### src/rtl/elevator_car_controller.sv
// Elevator car controller: serves 2-bit floor requests for floors 0..3,
// times floor-to-floor travel and door dwell, and keeps one pending request.
//
// Request handshake: request_valid is a single-cycle strobe with no ready.
// floor_destiny is sampled only on a rising clk edge where request_valid=1.
// Every strobe is consumed in that same cycle. It is either served
// (from IDLE), held as a door-hold (same floor while the door is open),
// written into the one-deep pending slot, or dropped (same floor while moving).
module elevator_car_controller #(
  parameter int TRAVEL_CYCLES = 8,
  parameter int DOOR_CYCLES   = 16,
  parameter int CNT_W         = 8
) (
  input  logic       clk,
  input  logic       reset,
  input  logic [1:0] floor_destiny,
  input  logic       request_valid,
  output logic [1:0] current_floor,
  output logic       motor_up,
  output logic       motor_down,
  output logic       door_open,
  output logic       arrived,
  output logic       busy,
  output logic       pending_valid,
  output logic [1:0] state_dbg
);

  typedef enum logic [1:0] {
    ST_IDLE      = 2'd0,
    ST_MOVE_UP   = 2'd1,
    ST_MOVE_DOWN = 2'd2,
    ST_DOOR_OPEN = 2'd3
  } state_t;

  localparam logic [CNT_W-1:0] TRAVEL_LAST = CNT_W'(TRAVEL_CYCLES - 1);
  localparam logic [CNT_W-1:0] DOOR_LAST   = CNT_W'(DOOR_CYCLES - 1);

  state_t           state_q, state_d;
  logic [1:0]       floor_q, floor_d;
  logic [1:0]       target_q, target_d;
  logic [CNT_W-1:0] timer_q, timer_d;
  logic             pend_valid_q, pend_valid_d;
  logic [1:0]       pend_floor_q, pend_floor_d;
  logic             arrived_q, arrived_d;

  logic             srv_valid;
  logic [1:0]       srv_floor;
  logic [1:0]       floor_up;
  logic [1:0]       floor_dn;

  // State, position, timer and pending registers; reset parks the car at floor 0
  always_ff @(posedge clk or posedge reset) begin
    if (reset) begin
      state_q      <= ST_IDLE;
      floor_q      <= 2'd0;
      target_q     <= 2'd0;
      timer_q      <= '0;
      pend_valid_q <= 1'b0;
      pend_floor_q <= 2'd0;
      arrived_q    <= 1'b0;
    end else begin
      state_q      <= state_d;
      floor_q      <= floor_d;
      target_q     <= target_d;
      timer_q      <= timer_d;
      pend_valid_q <= pend_valid_d;
      pend_floor_q <= pend_floor_d;
      arrived_q    <= arrived_d;
    end
  end

  // Next-state logic: request selection, travel and door timing, pending capture
  always_comb begin
    state_d      = state_q;
    floor_d      = floor_q;
    target_d     = target_q;
    timer_d      = timer_q;
    pend_valid_d = pend_valid_q;
    pend_floor_d = pend_floor_q;
    arrived_d    = 1'b0;
    srv_valid    = 1'b0;
    srv_floor    = 2'd0;
    floor_up     = floor_q + 2'd1;
    floor_dn     = floor_q - 2'd1;

    // While busy, a request for another floor overwrites the pending slot
    if (state_q != ST_IDLE && request_valid && floor_destiny != floor_q) begin
      pend_valid_d = 1'b1;
      pend_floor_d = floor_destiny;
    end

    case (state_q)
      ST_IDLE: begin
        if (pend_valid_q) begin
          // Pending wins; a simultaneous new request takes its place in the slot
          srv_valid    = 1'b1;
          srv_floor    = pend_floor_q;
          pend_valid_d = request_valid;
          if (request_valid) begin
            pend_floor_d = floor_destiny;
          end
        end else if (request_valid) begin
          srv_valid = 1'b1;
          srv_floor = floor_destiny;
        end
        if (srv_valid) begin
          timer_d = '0;
          if (srv_floor > floor_q) begin
            target_d = srv_floor;
            state_d  = ST_MOVE_UP;
          end else if (srv_floor < floor_q) begin
            target_d = srv_floor;
            state_d  = ST_MOVE_DOWN;
          end else begin
            state_d   = ST_DOOR_OPEN;
            arrived_d = 1'b1;
          end
        end
      end

      ST_MOVE_UP: begin
        if (timer_q == TRAVEL_LAST) begin
          timer_d = '0;
          floor_d = floor_up;
          if (floor_up == target_q) begin
            state_d   = ST_DOOR_OPEN;
            arrived_d = 1'b1;
          end
        end else begin
          timer_d = timer_q + 1'b1;
        end
      end

      ST_MOVE_DOWN: begin
        if (timer_q == TRAVEL_LAST) begin
          timer_d = '0;
          floor_d = floor_dn;
          if (floor_dn == target_q) begin
            state_d   = ST_DOOR_OPEN;
            arrived_d = 1'b1;
          end
        end else begin
          timer_d = timer_q + 1'b1;
        end
      end

      ST_DOOR_OPEN: begin
        // A call for this floor restarts the dwell instead of being queued
        if (request_valid && floor_destiny == floor_q) begin
          timer_d = '0;
        end else if (timer_q == DOOR_LAST) begin
          timer_d = '0;
          state_d = ST_IDLE;
        end else begin
          timer_d = timer_q + 1'b1;
        end
      end

      default: begin
        state_d = ST_IDLE;
      end
    endcase
  end

  // Outputs decoded from state so reset drops the motor immediately
  always_comb begin
    current_floor = floor_q;
    motor_up      = (state_q == ST_MOVE_UP);
    motor_down    = (state_q == ST_MOVE_DOWN);
    door_open     = (state_q == ST_DOOR_OPEN);
    arrived       = arrived_q;
    busy          = (state_q != ST_IDLE);
    pending_valid = pend_valid_q;
    state_dbg     = state_q;
  end

endmodule

### config.mk
export PLATFORM = ihp-sg13g2
export DESIGN_NAME = elevator_car_controller
export DESIGN_NICKNAME = d
export VERILOG_FILES = /design/src/rtl/elevator_car_controller.sv
export SDC_FILE = /design/constraint.sdc
export NUM_CORES = 1
export LEC_CHECK = 0
export BUFFER_PORTS_ARGS = -buffer_cell sg13g2_buf_1
export CORE_MARGIN = 30
export CORE_UTILIZATION = 40
export CTS_BUF_LIST = sg13g2_buf_2 sg13g2_buf_4 sg13g2_buf_8
export CTS_CLUSTER_SIZE = 7
export DETAILED_ROUTE_END_ITERATION = 10
export SYNTH_ARGS = -nofsm -noshare
export SYNTH_HDL_FRONTEND = slang
export SYNTH_SLANG_ARGS = --single-unit
### constraint.sdc
create_clock -name clk -period 2 [get_ports clk]
set_clock_uncertainty 0.05 [all_clocks]
set_input_delay 0.1 -clock clk [delete_from_list [all_inputs] [get_ports clk]]
set_output_delay 0.1 -clock clk [all_outputs]
set_load 0.02 [all_outputs]
Word-level counts from Yosys, hierarchy flattened:

Index checks and enable logic that the tools add are counted.

* $add $sub $neg: 3
* $lt $le $gt $ge: 2
* equal/unequal tests: 16
* mux-type cells: 41
* reduce and logical (&&, ||, !) cells: 11

Operators by type and width (number)
* $mux W2: 19
* $mux W8: 4
* $pmux W8 S3: 1
* $mux W1: 14
* $ne A2 B1 Y1 const B: 6
* $add A8 B1 Y8 const B: 1
* $eq A8 B3 Y1 const B: 1
* $eq A8 B4 Y1 const B: 1
* $pmux W2 S4: 1
* $reduce_and A7 Y1: 1
* $eq A2 B2 Y1: 3
* $reduce_and A3 Y1: 2
* $reduce_bool A2 Y1: 3
* $eq A2 B2 Y1 const B: 2
* $pmux W2 S2: 1
* $logic_and A1 B1 Y1: 3
* $pmux W1 S3: 1
* $add A2 B1 Y2 const B: 1
* $eq A2 B1 Y1 const B: 1
* $gt A2 B2 Y1: 1
* $logic_not A2 Y1: 1
* $lt A2 B2 Y1: 1
* $ne A2 B2 Y1: 1
* $ne A2 B2 Y1 const B: 1
* 2 further kinds: 2

* register bits: 18
* input bits: 5
* output and inout bits: 10
* logic and storage cells: 80

Longest topological paths before layout:

Gate-level depths: netlist of run 1.

* word-level depth: 8
* gate-level depth with buffers: 6
* gate-level depth less buffers: 6

Worst setup path before layout of run 1:

Ideal clock, no wire load.

* path type: flip-flop to flip-flop
* from: reg floor_q[1], in the netlist current_floor[1]
* to: reg timer_q[5]
* library setup time: 0.122 ns
* data arrival time: 0.962 ns
* required time: 1.828 ns
* slack: 0.866 ns
* cell stages (with the launch flop): 7
* buffers on the path: 1
* period minus slack after synthesis: 1.134 ns
* path through: dfrbpq_1 xor2_1 or3_1 o21ai_1 buf_2 o21ai_1 mux2_1

* cells in the longest elaborated chain, start to end: 4

RTL lines
* from (decl): line 39 `logic [1:0] floor_q, floor_d;`
* from (signal assigned): line 63 `floor_q <= floor_d;`
* $eq A2 B2 Y1: line 149 `if (request_valid && floor_destiny == floor_q) begin`
* $logic_and A1 B1 Y1: line 149
* $mux W8: line 149
* $pmux W8 S3: line 92 `case (state_q)`
* to (signal assigned): line 65 `timer_q <= timer_d;`
* to (decl): line 41 `logic [CNT_W-1:0] timer_q, timer_d;`

No other way between the ends.
A chain may end at the register's enable or synchronous reset.

Final worst setup path of run 1:

Same ends and word-level chain as after synthesis.

==> flow_summary_export.csv, run 1 <==
group,metric,value,unit
detailed_routing,wl_per_cell,23.2,microns
sta,rsz0062_at_grt,"false",
floorplan,core_area,5140,sq um
global_route,grt_max_degree,9,
logic_synthesis,synthTopCellsByArea,"dfrbpq_1 (42%), o21ai_1 (6.1%), nand2_1 (5.9%), xnor2_1 (4.9%), mux2_1 (4.3%)",
detailed_routing,drc,0,
logic_synthesis,synth_nets,146,
placement,port_buffers,14,
logic_synthesis,synth_mux_area_frac,0.0435,
detailed_routing,via_count,1048,
placement,placed_area,2200,sq um
layout,nFillCells,332,
critical_path,start_kind,"flop",
logic_synthesis,synth_cells,141,
sta,final_max_slew_viol_count,0,
floorplan,fp-row-count,19,
detailed_routing,drt_pass1_iterations,4,
logic_synthesis,synth-simple-area-share,0.231,
critical_path,worstPathMaxFanout,8,
power_and_ir_drop,ir_drop,5.23,mV
detailed_routing,wirelength,3810,microns
cts,cts_sinks,18,
layout,num-nets-final,169,
placement,place_congestion,0.499,
sta,drv_fanout,0,
layout,area_growth,9.48,%
cts,cts_buffers,5,
floorplan,ios,15,
placement,dp_slack,659,ps
critical_path,required,2020,ps
cts,cts_buffer_depth,2,
global_route,grt-ovfl-total,0,
global_route,grt_pass1_vias,1048,
layout,post-route-util,0.445,
logic_synthesis,synth_warnings,1,
logic_synthesis,synth_cell_types,27,
cts,clock-root-buffer,"buf_4",
detailed_routing,wl_metal4,94,microns
critical_path,timing.rr.start,"current_floor[1]",
critical_path,cp_data_arrival_time,1360,ps
detailed_routing,ant_nets,0,
floorplan,die_y,132,microns
logic_synthesis,synth_compound_area_frac,0.190,
logic_synthesis,synth_comb_area_leader,"simple AND/OR/NAND/NOR gates",
floorplan,die-area,17500,sq um
cts,cts_tree,"built",
logic_synthesis,netlist.area_leader.share,0.423,
global_route,grt_usage,0.0306,
sta,hold_ws,96.6,ps
sta,worst_slew_pin_slew,389,ps
global_route,antenna_found_initial,0,
cts,ctsHoldBuffers,0,
critical_path,critPathCaptureType,"flop",
power_and_ir_drop,total_power,1.59,mW
sta,slew_headroom,0.845,
logic_synthesis,yosysSeqAreaShare,0.423,
layout,final_area,2280,sq um
layout,drive_gt1_frac,0.0427,
worst_hold_path,hold_class,"in2async",
cts,htree_num_levels,2,
sta,fmax,746,MHz
logic_synthesis,ys_ff_latch,18,
cts,clock_latency,190,ps
floorplan,dieWidth,132,microns
logic_synthesis,syn_area,2090,sq um
placement,hpwl,3050,microns
detailed_routing,wl_metal2,1970,microns
detailed_routing,drt-initial-drc-count,57,
sta,setup_ws,660,ps
layout,stdcell_count,164,
floorplan,taps,0,
sta,min_period_over_period,0.670,
placement,placedCellCount,157,
power_and_ir_drop,power.density,695,nW/um^2
sta,finalSetupTns,0,ps
detailed_routing,topRoutingLayerUsed,"Metal4",
job,max_cap_violations,0,
critical_path,critPathKind,"reg2reg",
sta,layout_min_cycle_time,1340,ps
global_route,grt_first_pass_wirelength,6030,microns
power_and_ir_drop,leakage,182,nW
floorplan,start_util,0.406,
detailed_routing,drt-vias-per-instance,6.39,
cts,cts_resized,0,
sta,setup_violations,0,
sta,hold_viol,0,
detailed_routing,metal3_length,1750,microns
cts,cts_setup_buffers,0,
logic_synthesis,yosys.area.top_type,"dfrbpq_1",
layout,diodes,0,
logic_synthesis,avgSynthCellArea,14.8,sq um
logic_synthesis,synth-xor-area-share,0.0696,
outcome,outcome,"completed",
critical_path,critPathLaunch,"current_floor[1]",
cts,cts.clk_slew.worst_paths,40,ps
[final timing paths]
path,to,cells past startpoint,slack [ps]
max,timer_q[5],5,660
min,timer_q[6],2,100
max reg2reg,timer_q[5],5,660
min reg2reg,target_q[1],2,260
max in group asynchronous,timer_q[3],3,1490
min in group clk,pend_floor_q[0],2,100
[kinds of logic (layout without fill, tap and decap cells)]
kind of cell / Yosys count / count (layout)
multiplexers: 5 / 5
buffers and inverters: 15 / 38
AO/OA/AOI/OAI: 38 / 38
XOR/XNOR: 10 / 10
AND/OR/NAND/NOR: 55 / 55
flip-flops: 18 / 18
[routing by layer]
layer,track usage,vias up
Metal1,-,554
Metal2,0.0746,474
Metal3,0.0507,20
Metal4,0,0
Metal5,0,-
[power by group]
part           internal (mW)  switching [mW]
Sequential             0.648          0.0834
Combinational          0.269           0.404
Clock                 0.0949          0.0869
Total                   1.01           0.575
[flip-flops by register name, summed over array words and instances (netlist names)]
register and count:
timer_q 8, current_floor 2, pend_floor_q 2, state_dbg 2
target_q 2, arrived 1, pending_valid 1
[cell type report]
type / count / area (sq um) / area share
multi-input combinational: 108 / 1120 / 0.488
sequential: 18 / 882 / 0.386
timing repair buffer: 18 / 131 / 0.0572
clock buffer: 5 / 72.6 / 0.0318
inverter: 13 / 72.6 / 0.0318
clock inverter: 2 / 10.9 / 0.00477
[cell usage in the layout (no fill, tap or decap), types with 2 or more instances in the layout]
cell type,Yosys,layout
and2_1,4,4
inv_1,12,14
nand2b_1,2,2
xor2_1,3,3
buf_4,0,5
or3_1,2,2
nand2_1,17,17
nor3_1,9,9
a21o_1,7,7
o21ai_1,14,14
nor2b_1,5,5
a21oi_1,8,8
nand3_1,3,3
a221oi_1,3,3
xnor2_1,7,7
dfrbpq_1,18,18
a22oi_1,6,6
mux2_1,5,5
nor2_1,7,7
buf_1,1,18
[synth_stat cells]
master,count
inv_2,1
xnor2_1,7
or4_1,1
nand2_2,1
nand3_1,3
a221oi_1,3
nor2b_1,5
nor2_1,7
a21o_1,7
buf_2,1
inv_1,12
o21ai_1,14
nand2_1,17
and4_1,1
or3_1,2
nand3b_1,1
mux2_1,5
dfrbpq_1,18
nor3_1,9
xor2_1,3
a22oi_1,6
a21oi_1,8
buf_1,1
and2_1,4
nand2b_1,2
nand4_1,1
nor4_1,1
[worst max-delay path: stages, from the launching register on]
cell and delay [ps]:
dfrbpq_1 270, xor2_1 140, or3_1 180, o21ai_1 330
o21ai_1 130, mux2_1 130
No activity file was read; power rests on OpenSTA's default activity.
==> inputs of run 2 (changes only) <==
Clock period 2 ns to 1.1 ns, I/O delays scaled along.
==> run 2 against run 1 <==
  * Clock power rose by 82%
  * Cell area rose by 14%
  * First-iteration DRC count down 18%
  * Final cell count increased by 21%
  * Non-clock buffer count up 34
  * Register-to-register slack lost 660 ps
  * Utilization grew 6.3 points
  * Largest cell class unchanged
  * Highest routed layer unchanged
==> flow_summary_export.csv, run 2 (synthesis results as in run 1) <==
group,metric,value,unit
layout,drive_gt1_frac,0.136,
critical_path,cp_num_buf_inv,3,
critical_path,start_kind,"flop",
cts,htree_num_levels,2,
critical_path,cp_data_arrival_time,1090,ps
critical_path,reg2reg_slack,3,ps
detailed_routing,wl_metal2,2500,microns
detailed_routing,wl_per_cell,22.6,microns
floorplan,fp-row-count,19,
cts,clock_latency,190,ps
power_and_ir_drop,leakage,167,nW
global_route,antenna_found_initial,0,
floorplan,taps,0,
sta,hold_viol,0,
layout,num-nets-final,203,
detailed_routing,drt-initial-drc-count,47,
floorplan,ios,15,
detailed_routing,drt_pass1_iterations,4,
sta,drv_fanout,0,
layout,top_register,"timer_q",
sta,setup_violations,0,
sta,slew_headroom,0.911,
cts,clock-root-buffer,"buf_4",
cts,cts.clk_slew.worst_paths,40,ps
detailed_routing,drt-vias-per-instance,6.00,
placement,hpwl,3390,microns
layout,area_growth,25.0,%
floorplan,start_util,0.406,
critical_path,crit_family,"compound AO/OA/AOI/OAI gates",
cts,cts_buffer_depth,2,
critical_path,cpPeakStageDelay,220,ps
global_route,grt_max_degree,9,
layout,register_area,896,sq um
detailed_routing,wirelength,4480,microns
layout,largest_reg_flops,8,
critical_path,worstPathCellList,"buf_8 -> nand2_2 -> o21ai_1 -> buf_2 -> buf_1 -> nor3_1 -> a21o_1 -> a221oi_1",
layout,nFillCells,318,
floorplan,die_y,132,microns
detailed_routing,drc,0,
placement,port_buffers,14,
detailed_routing,via_count,1188,
sta,worst_slew_pin_slew,222,ps
critical_path,worstPathMaxFanout,6,
detailed_routing,wl_metal4,102,microns
worst_hold_path,hold_class,"in2reg",
sta,fmax,912,MHz
layout,multi_input_area,1150,sq um
global_route,grt_usage,0.0354,
critical_path,critPathCaptureType,"flop",
layout,final_area,2610,sq um
layout,final_cell_mix,"buf_1 (47), nand2_1 (16), o21ai_1 (14), inv_1 (14), dfrbpq_1 (10)",
cts,cts_buffers,5,
floorplan,core_area,5140,sq um
placement,place_congestion,0.499,
sta,layout_min_cycle_time,1100,ps
power_and_ir_drop,power.density,1250,nW/um^2
cts,cts_tree,"built",
critical_path,slowest_stage,"dfrbpq_2",
floorplan,dieWidth,132,microns
layout,diodes,0,
global_route,grt_pass1_vias,1162,
sta,rsz0062_at_grt,"true",
layout,final_common_cell,"buf_1",
global_route,grt-ovfl-total,0,
critical_path,critPathKind,"reg2reg",
placement,placed_area,2350,sq um
floorplan,die-area,17500,sq um
critical_path,required,1090,ps
detailed_routing,metal3_length,1880,microns
job,max_cap_violations,0,
cts,ctsHoldBuffers,0,
sta,min_period_over_period,0.997,
global_route,grt_first_pass_wirelength,7090,microns
power_and_ir_drop,ir_drop,10.0,mV
sta,finalSetupTns,0,ps
cts,cts_sinks,18,
detailed_routing,ant_nets,0,
outcome,outcome,"completed",
layout,post-route-util,0.508,
sta,final_max_slew_viol_count,0,
## run 2: cell types whose count changed in the layout (fill, tap and decap cells not counted), sizes merged
cell / previous run / this run
buf: 23 / 57
## run 2: timing repair
item | CTS | global route
setup endpoints to repair | 6 | 14
resized for setup | 2 | 13
pin swaps | 4 | 18
setup buffers | 2 | 14
## run 2: power by group
| group | total (mW) | switching [mW] | internal [mW] |
|---|---|---|---|
| clock network | 0.332 | 0.160 | 0.172 |
| registers | 1.34 | 0.138 | 1.20 |
| logic | 1.58 | 0.875 | 0.704 |
## run 2: layout make-up
cell class | count | area share
Clock inverter | 2 | 0.00417
Sequential cell | 18 | 0.344
Timing Repair Buffer | 52 | 0.156
Inverter | 13 | 0.0278
Multi-Input combinational cell | 108 | 0.441
Clock buffer | 5 | 0.0278
## run 2: path summary, 6_finish.rpt
kind | start | cells after the start | to
worst max-delay path | pending_valid | 8 | state_dbg[0]
worst min register to register | timer_q[2] | 2 | timer_q[2]
min in group asynchronous | reset | 2 | timer_q[7]
worst min-delay path | floor_destiny[0] | 2 | pend_floor_q[0]
max in group asynchronous | reset | 3 | timer_q[3]
worst max register to register | pending_valid | 8 | state_dbg[0]
## run 2: layer usage
layer / track usage / share of wire / up-vias
Metal1: - / - / 620
Metal2: 0.0900 / 0.56 / 549
Metal3: 0.0555 / 0.42 / 19
Metal4: 0 / 0.023 / 0
Metal5: 0 / 0 / -
## run 2: per-stage QoR
| stage | std cells | hold slack [ps] | power, mW | setup WS, ps |
|---|---|---|---|---|
| 2_1_floorplan | 141 | 116 | 2.28 | 36.9 |
| 3_3_place_gp | 176 | 243 | 2.64 | -24.6 |
| 3_5_place_dp | 176 | 247 | 2.70 | -59.2 |
| 4_1_cts | 185 | 50.6 | 3.07 | 1.08 |
| 5_1_grt | 198 | 53.6 | 3.46 | -44.9 |
| 6_report | 198 | 59.4 | 3.25 | 3.13 |
==> inputs of run 3 (changes only) <==
==> constraint.sdc (replaced) <==
create_clock -name clk -period 1.1 [get_ports clk]
set_clock_uncertainty 0.05 [all_clocks]
set_input_delay 0.11 -clock clk [delete_from_list [all_inputs] [get_ports clk]]
set_output_delay 0.11 -clock clk [all_outputs]
set_load 0.02 [all_outputs]
==> run 3 against run 2 <==
  * Worst setup slack better by 32 ps
  * Register-to-register slack better by 30 ps
  * Cell area down 1.1%
  * Power down 3.0%
  * First-iteration DRC count up 91%
  * Global-route usage down 0.17 points
  * Clock power up 5%
  * Via count down 1.7%
  * Critical path depth down 3
  * Non-clock buffer count down 6
  * Critical path type unchanged
  * Largest cell class unchanged
  * Highest routed layer unchanged
==> flow_summary_export.csv, run 3 (synthesis results as in run 1) <==
group,metric,value,unit
job,max_cap_violations,0,
layout,final_cell_mix,"buf_1 (40), nand2_1 (17), o21ai_1 (14), inv_1 (14), dfrbpq_1 (11)",
outcome,outcome,"completed",
sta,layout_min_cycle_time,1070,ps
cts,clock-root-buffer,"buf_4",
cts,cts_buffers,5,
global_route,antenna_found_initial,0,
sta,setup_violations,0,
sta,fmax,939,MHz
sta,min_period_over_period,0.968,
floorplan,dieWidth,132,microns
detailed_routing,wl_per_cell,22.1,microns
cts,cts_buffer_depth,2,
worst_hold_path,hold_class,"in2reg",
floorplan,start_util,0.406,
sta,slew_headroom,0.922,
sta,final_max_slew_viol_count,0,
floorplan,fp-row-count,19,
power_and_ir_drop,ir_drop,14.2,mV
placement,hpwl,3380,microns
detailed_routing,wirelength,4270,microns
floorplan,ios,15,
layout,post-route-util,0.502,
worst_hold_path,hold-path-cell-count,3,
sta,drv_fanout,0,
floorplan,core_area,5140,sq um
detailed_routing,drt_pass1_iterations,4,
global_route,grt_usage,0.0337,
critical_path,required,1110,ps
floorplan,taps,0,
sta,rsz0062_at_grt,"true",
cts,cts.clk_slew.worst_paths,40,ps
floorplan,die-area,17500,sq um
critical_path,start_kind,"flop",
detailed_routing,via_count,1168,
critical_path,worstRegToRegCells,5,
cts,cts_tree,"built",
sta,finalSetupTns,0,ps
layout,stdcell_count,193,
cts,cts_sinks,18,
global_route,grt-ovfl-total,0,
layout,nFillCells,303,
global_route,grt_first_pass_wirelength,6600,microns
critical_path,critPathCaptureType,"flop",
cts,clock_latency,190,ps
layout,final_common_cell,"buf_1",
global_route,grt_pass1_vias,1108,
layout,largest_reg_flops,8,
layout,num-nets-final,197,
detailed_routing,drt-vias-per-instance,6.05,
layout,drive_gt1_frac,0.145,
detailed_routing,ant_nets,0,
layout,top_register,"timer_q",
detailed_routing,drt-initial-drc-count,90,
cts,htree_num_levels,2,
sta,hold_viol,0,
power_and_ir_drop,power.density,1220,nW/um^2
layout,area_growth,23.7,%
sta,worst_slew_pin_slew,194,ps
placement,port_buffers,14,
critical_path,worstPathMaxFanout,4,
critical_path,cp_data_arrival_time,1070,ps
power_and_ir_drop,leakage,172,nW
placement,place_congestion,0.489,
floorplan,die_y,132,microns
critical_path,critPathKind,"reg2reg",
cts,ctsHoldBuffers,0,
global_route,grt_max_degree,9,
layout,diodes,0,
detailed_routing,drc,0,
placement,placedCellCount,179,
run 3: final timing paths:
check / from / endpoint / slack, ps
setup / recovery: timer_q[5] / state_dbg[1] / 30
hold / removal: request_valid / pending_valid / 110
setup reg to reg: timer_q[5] / state_dbg[1] / 30
hold reg to reg: target_q[1] / target_q[1] / 250
max in group asynchronous: reset / target_q[0] / 630
min in group asynchronous: reset / pend_floor_q[1] / 190
run 3: routing by layer:
layer | share of wire | track usage | up-vias | wire length [microns]
Metal1 | - | - | 610 | -
Metal4 | 0.027 | 0 | 0 | 116
Metal5 | 0 | 0 | - | 0
Metal2 | 0.55 | 0.0884 | 541 | 2350
Metal3 | 0.42 | 0.0507 | 17 | 1800
run 3: stage by stage:
step,setup WS [ps],hold WS (ps),power [mW],cell area [sq um]
after detailed placement,12.4,253,2.73,2400
after global placement,2.64,245,2.67,2400
final,34.7,106,3.15,2580
after global routing,-40.7,109,3.35,2580
after CTS,5.76,97.0,3.08,2500
after floorplan,36.9,171,2.28,2100
run 3: final cells by class:
cell class | instances | area, sq um | area share
Clock inverter | 2 | 10.9 | 0.00422
Sequential cell | 18 | 894 | 0.347
Multi-Input combinational cell | 108 | 1160 | 0.448
Timing Repair Buffer | 46 | 365 | 0.141
Clock buffer | 6 | 81.6 | 0.0316
Inverter | 13 | 72.6 | 0.0281
run 3: critical path: stages, from the launching register on:
cell and delay [ps]:
dfrbpq_1 180, or4_1 230, buf_1 100, nor3_2 140, a221oi_1 120, o21ai_1 100
run 3: where the power goes:
group          switching (mW)  total, mW  internal (mW)
Clock                   0.158      0.348          0.190
Combinational           0.842       1.47          0.628
Sequential              0.137       1.34           1.20
Total                    1.14       3.15           2.02
run 3: repair_timing:
action                                  in CTS  in global routing
pin swaps                                    0                 11
setup buffers                                0                  6
endpoints found under the setup margin       1                 15
resized for setup                            1                 10
